<file path="src/rtl/div_issue_queue.sv">
// div_issue_queue: buffers divider operand pairs in a FIFO, issues them one at a time,
// and holds each quotient (or a watchdog error) under a valid/ready handshake.
module div_issue_queue #(
   parameter int W       = 10,
   parameter int DEPTH   = 4,
   parameter int TIMEOUT = 31
) (
   input  logic                   clk,
   input  logic                   sclr,
   input  logic                   in_valid,
   input  logic [W-1:0]           in_a,
   input  logic [W-1:0]           in_b,
   output logic                   in_ready,
   output logic [W-1:0]           div_a,
   output logic [W-1:0]           div_b,
   output logic                   div_start,
   input  logic                   div_busy,
   input  logic                   div_valid,
   input  logic [W-1:0]           div_q,
   input  logic                   div_dvz,
   input  logic                   div_ovf,
   output logic                   res_valid,
   input  logic                   res_ready,
   output logic [W-1:0]           res_q,
   output logic                   res_dvz,
   output logic                   res_ovf,
   output logic                   res_err,
   output logic [$clog2(DEPTH):0] count
);
   localparam int AW = $clog2(DEPTH);
   localparam int CW = AW + 1;
   localparam int TW = $clog2(TIMEOUT + 1);
   localparam logic [CW-1:0] FULL = CW'(DEPTH);
   localparam logic [TW-1:0] WD_LAST = TW'(TIMEOUT - 1);

   typedef enum logic [1:0] {IDLE, ISSUE, WAIT, HOLD} state_e;

   state_e state_q, state_d;
   logic [2*W-1:0] mem [DEPTH];
   logic [AW-1:0] wr_q, wr_d, rd_q, rd_d;
   logic [CW-1:0] cnt_q, cnt_d;
   logic [TW-1:0] wd_q, wd_d;
   logic [2*W-1:0] op_q, op_d;
   logic [W+2:0] out_q, out_d;
   logic push, pop;

   assign in_ready = cnt_q < FULL && !sclr;
   assign push = in_valid && in_ready;
   assign pop = state_q == ISSUE;
   assign wr_d = wr_q + AW'(push);
   assign rd_d = rd_q + AW'(pop);
   assign cnt_d = cnt_q + CW'(push) - CW'(pop);
   assign {div_a, div_b} = op_q;
   assign div_start = state_q == ISSUE;
   assign res_valid = state_q == HOLD;
   assign {res_q, res_dvz, res_ovf, res_err} = out_q;
   assign count = cnt_q;

   always_comb begin
      state_d = state_q;
      op_d = op_q;
      out_d = out_q;
      wd_d = wd_q;
      case (state_q)
         IDLE: if (|cnt_q && !div_busy) begin
            op_d = mem[rd_q];
            state_d = ISSUE;
         end
         ISSUE: begin
            wd_d = '0;
            state_d = WAIT;
         end
         // a result arriving on the expiry cycle takes priority over the error
         WAIT: if (div_valid) begin
            out_d = {div_q, div_dvz, div_ovf, 1'b0};
            state_d = HOLD;
         end else if (wd_q == WD_LAST) begin
            out_d = {{(W + 2){1'b0}}, 1'b1};
            state_d = HOLD;
         end else begin
            wd_d = wd_q + TW'(1);
         end
         HOLD: if (res_ready) state_d = IDLE;
         default: state_d = IDLE;
      endcase
   end

   always_ff @(posedge clk) begin
      if (push) mem[wr_q] <= {in_a, in_b};
   end

   always_ff @(posedge clk) begin
      if (sclr) begin
         state_q <= IDLE;
         wr_q <= '0;
         rd_q <= '0;
         cnt_q <= '0;
         wd_q <= '0;
         op_q <= '0;
         out_q <= '0;
      end else begin
         state_q <= state_d;
         wr_q <= wr_d;
         rd_q <= rd_d;
         cnt_q <= cnt_d;
         wd_q <= wd_d;
         op_q <= op_d;
         out_q <= out_d;
      end
   end
endmodule

</file>
<file path="config.mk">
export PLATFORM = asap7
export DESIGN_NAME = div_issue_queue
export DESIGN_NICKNAME = d
export VERILOG_FILES = /design/src/rtl/div_issue_queue.sv
export SDC_FILE = /design/constraint.sdc
export NUM_CORES = 1
export LEC_CHECK = 0
export BUFFER_PORTS_ARGS = -buffer_cell BUFx2_ASAP7_75t_R
export CORE_UTILIZATION = 47
export CORNER = TC
export DETAILED_ROUTE_END_ITERATION = 8
export HOLD_SLACK_MARGIN = 10.0
export PLACE_DENSITY_LB_ADDON = 0.12
export SLEW_MARGIN = 25
export SYNTH_ARGS = -nofsm -noshare
export SYNTH_HDL_FRONTEND = slang
export SYNTH_SLANG_ARGS = --single-unit
</file>
<file path="constraint.sdc">
# times in ps, capacitances in fF
create_clock -name clk -period 338 [get_ports clk]
set_input_delay 33.8 -clock clk [delete_from_list [all_inputs] [get_ports clk]]
set_output_delay 33.8 -clock clk [all_outputs]
set_load 3 [all_outputs]
</file>
* Word-level counts from Yosys, hierarchy flattened
Memory sizes are Yosys's and may differ from the RTL's. A register that Yosys moved wholly into a read port is not among the register bits.
Index checks and enable logic that the tools add are counted.
** Storage, ports and cells
- Latch bits :: 0
- Bits in writable memories :: 80
- Output and inout bits :: 39
- Memories :: 1
- Input port bits :: 38
- Register bits after elaboration :: 27
- Bits in read-only memories :: 0
- Logic and storage cells :: 47
** Cells by class
- Divide/modulo/power cells :: 0
- Order comparisons :: 1
- Bitwise operators :: 0
- Equality and inequality tests :: 9
- Shift operators :: 0
- Reduce and logical (&&, ||, !) cells :: 13
- Add/subtract/negate cells :: 5
- $mul :: 0
- Muxes and demuxes :: 12
** Memories
- mem :: words 4, bits a word 20, read ports 1, clocked after memory_dff 1, write ports 1, line 39 : logic [2*W-1:0] mem [DEPTH];
** Operators with widths (count)
- two-way mux 13 bit :: 2
- two-way mux 5 bit :: 2
- one-hot mux 5 bit (2 select lines) :: 1
- two-way mux 2 bit :: 4
- one-hot mux 2 bit (4 select lines) :: 1
- inequality test 2 bit, second input constant :: 3
- AND reduction 3 bit :: 2
- adder 5 x 1 -> 5 bit, second input constant :: 1
- equality test 5 bit, second input constant :: 1
- adder 2 x 1 -> 2 bit :: 2
- equality test 2 bit, second input constant :: 2
- AND reduction 2 bit :: 2
- nonzero test 2 bit :: 2
- adder 3 x 1 -> 3 bit :: 1
- logical AND 1 bit :: 3
- less-than comparator 3 bit, second input constant :: 1
- inequality test 3 bit, second input constant :: 1
- OR reduction 3 bit :: 1
- subtractor 3 x 1 -> 3 bit :: 1
- equality test 2 x 1 -> 1 bit, second input constant :: 1
- zero test 1 bit :: 2
- zero test 2 bit :: 1
- two-way mux 1 bit :: 2
- inequality test 2 x 1 -> 1 bit, second input constant :: 1

* Depth between registers and ports, before layout
Gate-level depths: netlist (run 1).
- Depth in word-level cells :: 5
- Depth in mapped cells :: 9
- Depth with buffers taken out :: 9

* Worst setup path after synthesis (run 1)
OpenSTA, ideal clock, no wires.
- Path type :: register -> register
- From :: register state_q[0]
- To :: register cnt_q[2] (netlist: count[2])
- Setup time :: 17.3 ps
- Arrival time :: 313.9 ps
- Required time :: 320.7 ps
- Path buffers :: 0
- Setup slack :: 6.8 ps
- Cell stages (with the launch flop) :: 10
- Clock period less this slack :: 331.2 ps
- Cells stage by stage :: DFFHQNx1 > INVx1 > NAND2x1 > INVx2 > XNOR2x2 > NOR2x1 > FAx1 > XNOR2x2 > XNOR2x2 > AND2x2
** On the way
- Cells in the longest elaborated chain, start to end :: 2
** RTL lines
- start: declaration :: line 38 : state_e state_q, state_d;
- start signal: assignment :: line 102 : state_q <= state_d;
- equality test 2 x 1 -> 1 bit
- named net div_start :: line 16 : output logic div_start,
- subtractor 3 x 1 -> 3 bit :: line 52 : assign cnt_d = cnt_q + CW'(push) - CW'(pop);
- end signal: assignment :: line 105 : cnt_q <= cnt_d;
- end: declaration :: line 41 : logic [CW-1:0] cnt_q, cnt_d;
The timed path passes the listed nets, and every way through them passes these cells.
A chain may end at the register's enable or synchronous reset.

* Worst setup path after layout (run 1)
- From :: register state_q[0]
- To :: register cnt_q[2] (netlist: count[2])
** On the way
- Cells in the longest elaborated chain, start to end :: 2
** RTL lines
- equality test 2 x 1 -> 1 bit :: line 49 : assign pop = state_q == ISSUE;
- subtractor 3 x 1 -> 3 bit :: line 52
Every way passes these cells.

==> results of run 1 <==
cell families after synthesis:
family                     count (synthesis)  synth area share
AOI/OAI and AO/OA                        164             0.231
xor gates and xnor gates                   6            0.0122
adders and majority gates                  1           0.00256
buffers and inverters                    112            0.0862
DFF                                      127             0.464
and+or+nand+nor                          184             0.204
timing repair:
item	CTS	global route
setup buffers	0	0
hold buffers	103	9
hold endpoints to repair	99	25
worst max-delay path, delay by kind of cell, from the launching register on:
| kind | cells | cell delay, ps |
|---|---|---|
| buffers and inverters | 2 | 43 |
| adders and majority gates | 1 | 27 |
| xor gates and xnor gates | 3 | 107 |
| DFF | 1 | 54 |
| and+or+nand+nor | 3 | 70 |
state kept, by name, summed over array words and instances (netlist names):
register	flops
rd_q	2
state_q	2
out_q	13
op_q	20
wr_q	2
wd_q	5
mem	80
count	3
cell usage after synthesis, drive strengths merged, types with 2 or more instances:
cell type  number
DFFHQN        127
INV            72
NAND2          68
OA21           44
NOR2           43
AO21           42
OA211          42
BUF            40
OR3            29
AND2           26
AOI211         20
AO32           12
AND3           11
XNOR2           6
OR4             3
OAI21           2
OR5             2
metal layers:
| layer | GRT usage | up-vias |
|---|---|---|
| M7 | 0 | - |
| M6 | 0 | 0 |
| M5 | 0.0259 | 0 |
| M4 | 0.0285 | 47 |
| M3 | 0.167 | 237 |
| M2 | 0.193 | 3040 |
| M1 | - | 2349 |
stage by stage:
step | worst slack (ps) | area (sq um) | hold WS (ps)
floorplan | 6.82 | 79.8 | 40.8
global placement | 30.0 | 86.4 | 57.6
detailed placement | 21.8 | 86.4 | 57.6
CTS | 23.2 | 98.8 | 10.1
global route | 14.6 | 99.5 | 10.1
finish | 25.1 | 99.5 | 11.9
worst max path at each step:
stage | from | end | slack, ps | cells past startpoint
3_3_place_gp | state_q[0] | count[2] | 30 | 9
2_1_floorplan | state_q[0] | count[2] | 7 | 9
3_5_place_dp | state_q[0] | count[2] | 22 | 9
4_1_cts | state_q[0] | count[2] | 23 | 9
5_1_grt | state_q[0] | count[2] | 15 | 9
6_report | state_q[0] | count[2] | 25 | 9
layout make-up:
class / instances / area (sq um) / share of cell area
Sequential cell: 127 / 37.0 / 0.372
Tap cell: 94 / 2.74 / 0.0275
Multi-Input combinational cell: 355 / 35.9 / 0.361
Clock buffer: 28 / 4.74 / 0.0476
Inverter: 72 / 3.21 / 0.0322
Timing Repair Buffer: 204 / 15.6 / 0.157
Clock inverter: 3 / 0.219 / 0.00220
power by group through the flow:
stage               Combinational [mW]  Sequential, mW  Clock, mW
floorplan                        0.539           0.822          0
global placement                 0.630           0.828          0
detailed placement               0.635           0.829          0
CTS                              0.675           0.816      0.456
global route                     0.710           0.824      0.469
finish                           0.675           0.815      0.450
layout by cell type (no fill, tap or decap):
cell      instances
AOI211x1         20
BUFx4f            4
AOI21x1           1
OR4x1             3
BUFx2           192
AO32x1           12
INVx3             4
OR2x2             1
OR3x2             1
BUFx10           19
OR5x1             2
NAND2x1          68
OA21x2           44
XNOR2x2           5
DFFHQNx1        126
AND2x2           26
NOR2x1           43
OAI21x1           2
OR3x1            28
BUFx6f            9
BUFx3             7
XNOR2x1           1
AO21x1           42
INVx2             2
INVx1            69
AND4x1            1
AO221x1           1
AND3x2            3
FAx1              1
BUFx4             1
OA211x2          42
DFFHQNx2          1
AND3x1            8
==> impl_results.md, run 1 <==
- RSZ-0062 raised after global routing: false
- Max_cap viols: 0
- PortBufs: 76
- Global-route wire length before repair: 2.51 mm
- ANT nets after route: 0
- Leakage: a little under 90 nW
- Hold_sp: in_a[4]
- Max_slew headroom: 0.515
- Maximum vdd ir drop: 0.00528 V
- Critical Path Fanout Max: 6
- H-Tree Depth: 4
- Die width: around 15 um
- Status: finished, final reports clean
- CP max-delay cell: DFFHQNx1
- TNS Setup: 0 ps
- Die area: 226 sq um
- Root Buffer: BUFx4
- Max Slew Vio Count: 0
- Power Internal: around 1.4 mW
- Fin util: 0.605
- Sequential cell fraction of total power: 0.420
- Worst-Skew Late Latency: 85 ps
- Vias in the first global route: approximately 5,400
- Top area cells in the synthesized netlist: DFFHQNx1 46%, NAND2x1 7.5%, OA211x2 6.1%
- Final period utilization: 0.926
- Post-CTS sizing: 0
- Net count after synthesis: roughly 630
- Routability cong.: roughly 0.54
- Switching part of the total: 0.291
- Fin crit period: 313 ps
- Register area share after synthesis: 0.464
- Hold Path Stages: 4
- WP data required: a little over 400 ps
- M3 WL: roughly 720 um
- Hold Crit Class: input pin to register
- Clock Pin Slew Worst Setup and Hold Paths: about 14 ps
- DR vias: approximately 5,700
- Combinational power share: 0.348
- Crit path DAT: about 380 ps
- Drt drc: 0
- Post-Syn Instances: 594
- Worst reg2reg startpoint: state_q[0]
- Final std cells w/o fill: roughly 900
- Post-synth ARST share: 0
- All-layer global routing usage: 0.0849
- Final net count: around 820
- Worst Tran Pin Value: between 150 and 200 ps
- Initial core utilization: 0.485
- Pin count of the biggest net entering global routing: 60
- Most frequent CP cell: XNOR2x2
- DR top layer: M5
- Overall power: slightly below 2 mW
- GRT Residual Overflow: 0
- Sink Count: between 100 and 150
- CP Cell Sequence: INVx1 > NAND2x1 > INVx2 > XNOR2x2 > NOR2x1 > FAx1 > XNOR2x2 > XNOR2x2 > AND2x2
- # IOs: 77
- CTS Buf Count: 17
- Reg2Reg Setup Slack: 25 ps
- Yosys reg bits: 127
- Share of cells above drive strength 1: 0.458
- Max Clock Skew: approximately 8.2 ps
- Ys Warns: 1
- Max Freq: around 3200 MHz
- Number of distinct library cells after synthesis: 29
- Area delta synth->final: 24.6%
- CTS max path bufs: 2
- FF-to-FF path depth: 9
- M2 wire length: around 640 um
- Critical path's largest stage delay: approximately 54 ps
- DP HPWL: 958 um
- Die Ht: 15.0 um
- Top_reg_cell synth: DFFHQNx1
- Final Hold Fails: 0
- Crit Path Category: register to register
- Setup Viol. Count Final: 0
- PwrDens: a little under 20,000 nW/um^2
- Worst Hold End: mem[1][14]
- Avg Vias per Cell: about 6.4
- Crit end category: register
- TritonRoute pass-1 iters: 4
- Top cell type's share of synthesized area: 0.464
- Clock power share: 0.232
- Psw: approximately 0.57 mW
- Area of the core: between 150 and 200 sq um
- WL final: around 1.5 mm
- Number of DRC markers in iteration 0: 109
- Syn Std Cell Area: 79.8 sq um
- CTS tree: built
- Placed cell count: 740
- Fillers: between 800 and 900
- Critical Path Source Type: register
- Synth Area per Inst: 0.134 sq um
- M4 routed WL: approximately 120 um
- Area leader, netlist: DFFHQNx1
- N_diodes: 0
- Row cnt: 47
- Reg2reg end: count[2]
- Wire per inst: 1.74 um
Power figures use the tool's default switching activity.
==> inputs of run 2 (changes only) <==
HOLD_SLACK_MARGIN = 12.0   (was 10.0)
==> impl_results.md, run 2 (same netlist as run 1, synthesis figures left out) <==
- Post-CTS sizing: 0 (unchanged)
- Placed cell count: 740 (unchanged)
- Wire per inst: 1.73 um (was 1.74 um)
- Leakage: 90.0 nW (was 89.1 nW)
- Area delta synth->final: 25.9% (was 24.6%)
- PortBufs: 76 (unchanged)
- DP HPWL: 958 um (unchanged)
- Number of DRC markers in iteration 0: 117 (was 109)
- Most common cell after layout, fill and taps aside: BUFx2 (unchanged)
- Root Buffer: BUFx4 (unchanged)
- PwrDens: 19,500 nW/um^2 (about the same)
- Drt drc: 0 (unchanged)
- Status: finished, final reports clean (unchanged)
- Registers with the most flip-flops: mem: 80 flops, op_q: 20 flops, out_q: 13 flops (unchanged)
- M4 routed WL: 117 um (was 124 um)
- Number of flip-flops in the largest register: 80 (unchanged)
- Combinational power share: 0.354 (was 0.348)
- M3 WL: 736 um (was 719 um)
- Crit path DAT: 383 ps (about the same)
- Die area: 226 sq um (unchanged)
- Area of the core: 164 sq um (unchanged)
- WL final: 1.55 mm (was 1.53 mm)
- Worst Tran Pin Value: 159 ps (was 155 ps)
- Final Hold Fails: 0 (unchanged)
- Hold slack: 17.8 ps (was 11.9 ps)
- Final net count: 830 (was 816)
- ANT nets after route: 0 (unchanged)
- CTS max path bufs: 2 (unchanged)
- Critical Path Source Type: register (unchanged)
- Reg2Reg Setup Slack: 25 ps (about the same)
- Sink Count: 127 (unchanged)
- Die Ht: 15.0 um (unchanged)
- Sequential cell fraction of total power: 0.416 (was 0.420)
- Max_cap viols: 0 (unchanged)
- Final instance area: 101 sq um (was 99.5 sq um)
- # IOs: 77 (unchanged)
- Top reg by flops: mem (unchanged)
- Hold Crit Class: input pin to register (unchanged)
- Clock Pin Slew Worst Setup and Hold Paths: 14 ps (about the same)
- RSZ-0062 raised after global routing: false (unchanged)
- Fillers: 851 (was 852)
- Psw: 0.570 mW (was 0.565 mW)
- Global-route wire length before repair: 2.55 mm (was 2.51 mm)
- Pin count of the biggest net entering global routing: 60 (unchanged)
- Maximum vdd ir drop: 0.00527 V (was 0.00528 V)
- Max Slew Vio Count: 0 (unchanged)
- GRT Residual Overflow: 0 (unchanged)
- Die width: 15.0 um (unchanged)
- Power Internal: 1.39 mW (was 1.37 mW)
- DR vias: 5,755 (was 5,673)
- Avg Vias per Cell: 6.42 (about the same)
- Final period utilization: 0.926 (about the same)
- N_diodes: 0 (unchanged)
- Setup Viol. Count Final: 0 (unchanged)
- Share of cells above drive strength 1: 0.467 (was 0.458)
- CTS Buf Count: 17 (unchanged)
- Final std cells w/o fill: 897 (was 883)
- Max_slew headroom: 0.504 (was 0.515)
- Crit end category: register (unchanged)
- Vias in the first global route: 5,537 (was 5,426)
- M2 wire length: 655 um (was 641 um)
- TNS Setup: 0 ps (unchanged)
- Initial core utilization: 0.485 (unchanged)
- Switching part of the total: 0.291 (about the same)
- Crit Path Category: register to register (unchanged)
- Routability cong.: 0.535 (unchanged)
- Fin crit period: 313 ps (about the same)
- Critical Path Fanout Max: 6 (unchanged)
- Max Clock Skew: 8.61 ps (was 8.24 ps)
- Placed cell area: 86.4 sq um (unchanged)
- Row cnt: 47 (unchanged)
- WP data required: 408 ps (about the same)
- Max Freq: 3200 MHz (about the same)
- H-Tree Depth: 4 (unchanged)
- CTS tree: built (unchanged)
- Clock power share: 0.229 (was 0.232)
- Worst-Skew Late Latency: 86 ps (was 85 ps)
- Most frequent cells in the layout: 206 x BUFx2, 126 x DFFHQNx1, 69 x INVx1 (was 192 x BUFx2, 126 x DFFHQNx1, 69 x INVx1)
- TritonRoute pass-1 iters: 4 (unchanged)
- All-layer global routing usage: 0.0863 (was 0.0849)
-- run 2: routing by layer --
metal,GRT usage,part of all wire
M3,0.171,0.47
M4,0.0285,0.075
M2,0.195,0.42
M6,0,0
M5,0.0264,0.028
M7,0,0
-- run 2: worst max-delay path, cell delays in order, from the launching register on --
cell	delay, ps
DFFHQNx1	54
INVx1	20
NAND2x1	35
INVx2	23
XNOR2x2	38
NOR2x1	16
FAx1	27
XNOR2x2	41
XNOR2x2	28
AND2x2	19
-- run 2: final timing paths --
path                                 start         to  depth (start not counted)
worst max-delay path            state_q[0]   count[2]                          9
worst min-delay path              in_valid    wr_q[1]                          5
worst max register to register  state_q[0]   count[2]                          9
worst min register to register   mem[2][8]  mem[2][8]                          2
-- run 2: power by group through the flow --
stage                     Sequential (mW)  Combinational [mW]  Clock [mW]
after detailed placement            0.829               0.635           0
final                               0.815               0.694       0.449
after CTS                           0.816               0.693       0.456
after floorplan                     0.822               0.539           0
after global placement              0.828               0.630           0
after global routing                0.824               0.729       0.469
-- run 2: final cells by class --
cell class	instances	area, sq um	share of cell area
timing repair buffer	218	16.7	0.166
multi-input combinational	355	35.9	0.357
clock buffer	28	4.74	0.0471
tap	94	2.74	0.0273
clock inverter	3	0.219	0.00218
inverter	72	3.21	0.0319
sequential	127	37.0	0.369
-- run 2: stage by stage --
step                      setup slack [ps]   util  total power, mW
after floorplan                       6.82      -             1.36
after global placement                30.0  0.525             1.46
after detailed placement              21.8  0.525             1.46
after CTS                             23.2  0.609             1.96
after global routing                  14.6  0.611             2.02
final                                 25.1  0.611             1.96
-- run 2: what timing repair did --
item	4_1_cts	5_1_grt
hold buffers	122	4
setup buffers	0	0
endpoints found under the hold margin	100	8
==> inputs of run 3 (changes only) <==
CORE_UTILIZATION = 63   (was 47)
clock period = 405 ps   (was 338 ps; I/O delays follow)
==> impl_results.md, run 3 (same netlist as run 1, synthesis figures left out) <==
- Area of the core: 124 sq um (was 164 sq um)
- All-layer global routing usage: 0.108 (was 0.0863)
- Vias in the first global route: 5,212 (was 5,537)
- Reg2Reg Setup Slack: 60 ps (was 25 ps)
- CTS max path bufs: 2 (unchanged)
- Max Freq: 2900 MHz (was 3200 MHz)
- DP HPWL: 904 um (was 958 um)
- Number of flip-flops in the largest register: 80 (unchanged)
- Hold_sp: res_ready (was in_valid)
- Max_cap viols: 0 (unchanged)
- Hold Path Stages: 5 (unchanged)
- Pin count of the biggest net entering global routing: 60 (unchanged)
- Most common cell after layout, fill and taps aside: BUFx2 (unchanged)
- Fin crit period: 345 ps (was 313 ps)
- Share of cells above drive strength 1: 0.433 (was 0.467)
- Die width: 13.3 um (was 15.0 um)
- Sequential cell fraction of total power: 0.408 (was 0.416)
- Sink Count: 127 (unchanged)
- Post-CTS sizing: 0 (unchanged)
- CP Cell Sequence: INVx1 > NAND2x1 > INVx2 > XNOR2x2 > NOR2x1 > FAx1 > XNOR2x2 > XNOR2x2 > AND2x2 (unchanged)
- DR vias: 5,544 (was 5,755)
- Overall power: 1.67 mW (was 1.96 mW)
- Final Hold Fails: 0 (unchanged)
- Routability cong.: 0.515 (was 0.535)
- GRT Residual Overflow: 0 (unchanged)
- Worst-Skew Late Latency: 84 ps (was 86 ps)
- CTS tree: built (unchanged)
- Most frequent cells in the layout: 162 x BUFx2, 126 x DFFHQNx1, 69 x INVx1 (was 206 x BUFx2, 126 x DFFHQNx1, 69 x INVx1)
- Combinational power share: 0.322 (was 0.354)
- Wire per inst: 1.79 um (was 1.73 um)
- Crit end category: register (unchanged)
- PortBufs: 76 (unchanged)
- Worst Hold End: state_q[0] (was wr_q[1])
- Die area: 176 sq um (was 226 sq um)
- Crit Path Category: register to register (unchanged)
- H-Tree Depth: 4 (unchanged)
- Power Internal: 1.20 mW (was 1.39 mW)
- PwrDens: 17,200 nW/um^2 (was 19,500 nW/um^2)
- Max_slew headroom: 0.422 (was 0.504)
- Max Clock Skew: 6.94 ps (was 8.61 ps)
- Setup crit start: state_q[0] (unchanged)
- CTS Buf Count: 17 (unchanged)
- Clock Pin Slew Worst Setup and Hold Paths: 14 ps (about the same)
- Hold Crit Class: input pin to register (unchanged)
- TNS Setup: 0 ps (unchanged)
- Final period utilization: 0.852 (was 0.926)
- Switching part of the total: 0.285 (was 0.291)
- Worst Tran Pin Value: 185 ps (was 159 ps)
- TritonRoute pass-1 iters: 4 (unchanged)
- Avg Vias per Cell: 6.62 (was 6.42)
- Die Ht: 13.3 um (was 15.0 um)
- Reg2reg end: count[2] (unchanged)
- Status: finished, final reports clean (unchanged)
- Critical path's largest stage delay: 73 ps (was 54 ps)
- Psw: 0.477 mW (was 0.570 mW)
- WL final: 1.50 mm (was 1.55 mm)
- Row cnt: 41 (was 47)
- CP max-delay cell: DFFHQNx1 (unchanged)
- Global-route wire length before repair: 2.48 mm (was 2.55 mm)
- Buf+Inv Stages, Crit Path: 2 (unchanged)
- Max Slew Vio Count: 0 (unchanged)
- # IOs: 77 (unchanged)
- Maximum vdd ir drop: 0.0102 V (was 0.00527 V)
- Area delta synth->final: 21.7% (was 25.9%)
- Initial core utilization: 0.645 (was 0.485)
- Most frequent CP cell: XNOR2x2 (unchanged)
- Critical Path Source Type: register (unchanged)
- FF-to-FF path depth: 9 (unchanged)
- Clock power share: 0.269 (was 0.229)
- CP delay by family, top: XOR/XNOR gates (unchanged)
- Setup Viol. Count Final: 0 (unchanged)
- N_diodes: 0 (unchanged)
- Fillers: 600 (was 851)
- Top reg by flops: mem (unchanged)
- Registers with the most flip-flops: mem: 80 flops, op_q: 20 flops, out_q: 13 flops (unchanged)
- Crit path DAT: 413 ps (was 383 ps)
- Drt drc: 0 (unchanged)
- Final net count: 781 (was 830)
- Number of DRC markers in iteration 0: 156 (was 117)
- ANT nets after route: 0 (unchanged)
- Worst reg2reg startpoint: state_q[0] (unchanged)
- RSZ-0062 raised after global routing: false (unchanged)
- Leakage: 86.1 nW (was 90.0 nW)
- Critical Path Fanout Max: 6 (unchanged)
- Root Buffer: BUFx4 (unchanged)
- WP data required: 473 ps (was 408 ps)
run 3: cell types whose count changed in the layout (fill, tap and decap cells not counted), sizes merged:
cell | before | now
INV | 75 | 76
BUF | 246 | 197
run 3: worst max-delay path by stage:
stage | to | slack [ps] | depth (start not counted)
CTS | count[2] | 60 | 9
finish | count[2] | 60 | 9
global placement | count[2] | 69 | 9
floorplan | count[2] | 74 | 9
detailed placement | count[2] | 60 | 9
global route | count[2] | 46 | 9
run 3: area by class of cell:
type                       count  area [sq um]  area share
clock inverter                 4         0.292     0.00300
inverter                      72          3.21      0.0330
timing repair buffer         169          12.5       0.129
clock buffer                  28          5.83      0.0600
tap                           82          2.39      0.0246
sequential                   127          37.0       0.381
multi-input combinational    355          35.9       0.370
run 3: power by group through the flow:
stage | Sequential [mW] | Clock [mW] | Combinational (mW)
after global routing | 0.690 | 0.465 | 0.567
after floorplan | 0.686 | 0 | 0.450
after detailed placement | 0.694 | 0 | 0.521
after global placement | 0.692 | 0 | 0.514
after CTS | 0.683 | 0.453 | 0.539
final | 0.683 | 0.451 | 0.539
run 3: repair_timing:
item / in CTS / in global routing
setup buffers: 0 / 0
endpoints found under the hold margin: 98 / 0
hold buffers: 85 / 0
run 3: layer usage:
metal,vias to the layer above,wire length [um],global-route usage
M1,2279,-,-
M2,2913,591,0.251
M3,302,716,0.209
M4,50,145,0.0360
M5,0,43,0.0336
M6,0,0,0
M7,-,0,0
run 3: metrics by stage:
step	std cells	setup WS [ps]	hold slack, ps	utilization	cell area [sq um]
after floorplan	594	73.8	47.5	-	79.8
after global placement	720	69.2	64.3	0.686	84.9
after detailed placement	720	59.7	64.4	0.686	84.9
after CTS	837	60.2	12.3	0.785	97.2
after global routing	837	45.9	13.2	0.785	97.2
final	837	60.1	14.6	0.785	97.2
run 3: worst reg2reg max path, delay by kind of cell (launching register included):
family                   cells  stage delay [ps]
buffers and inverters        2               51
AND/OR/NAND/NOR              3               72
flip-flops                   1               73
adder cells (fa/ha/maj)      1               28
XOR/XNOR                     3              107
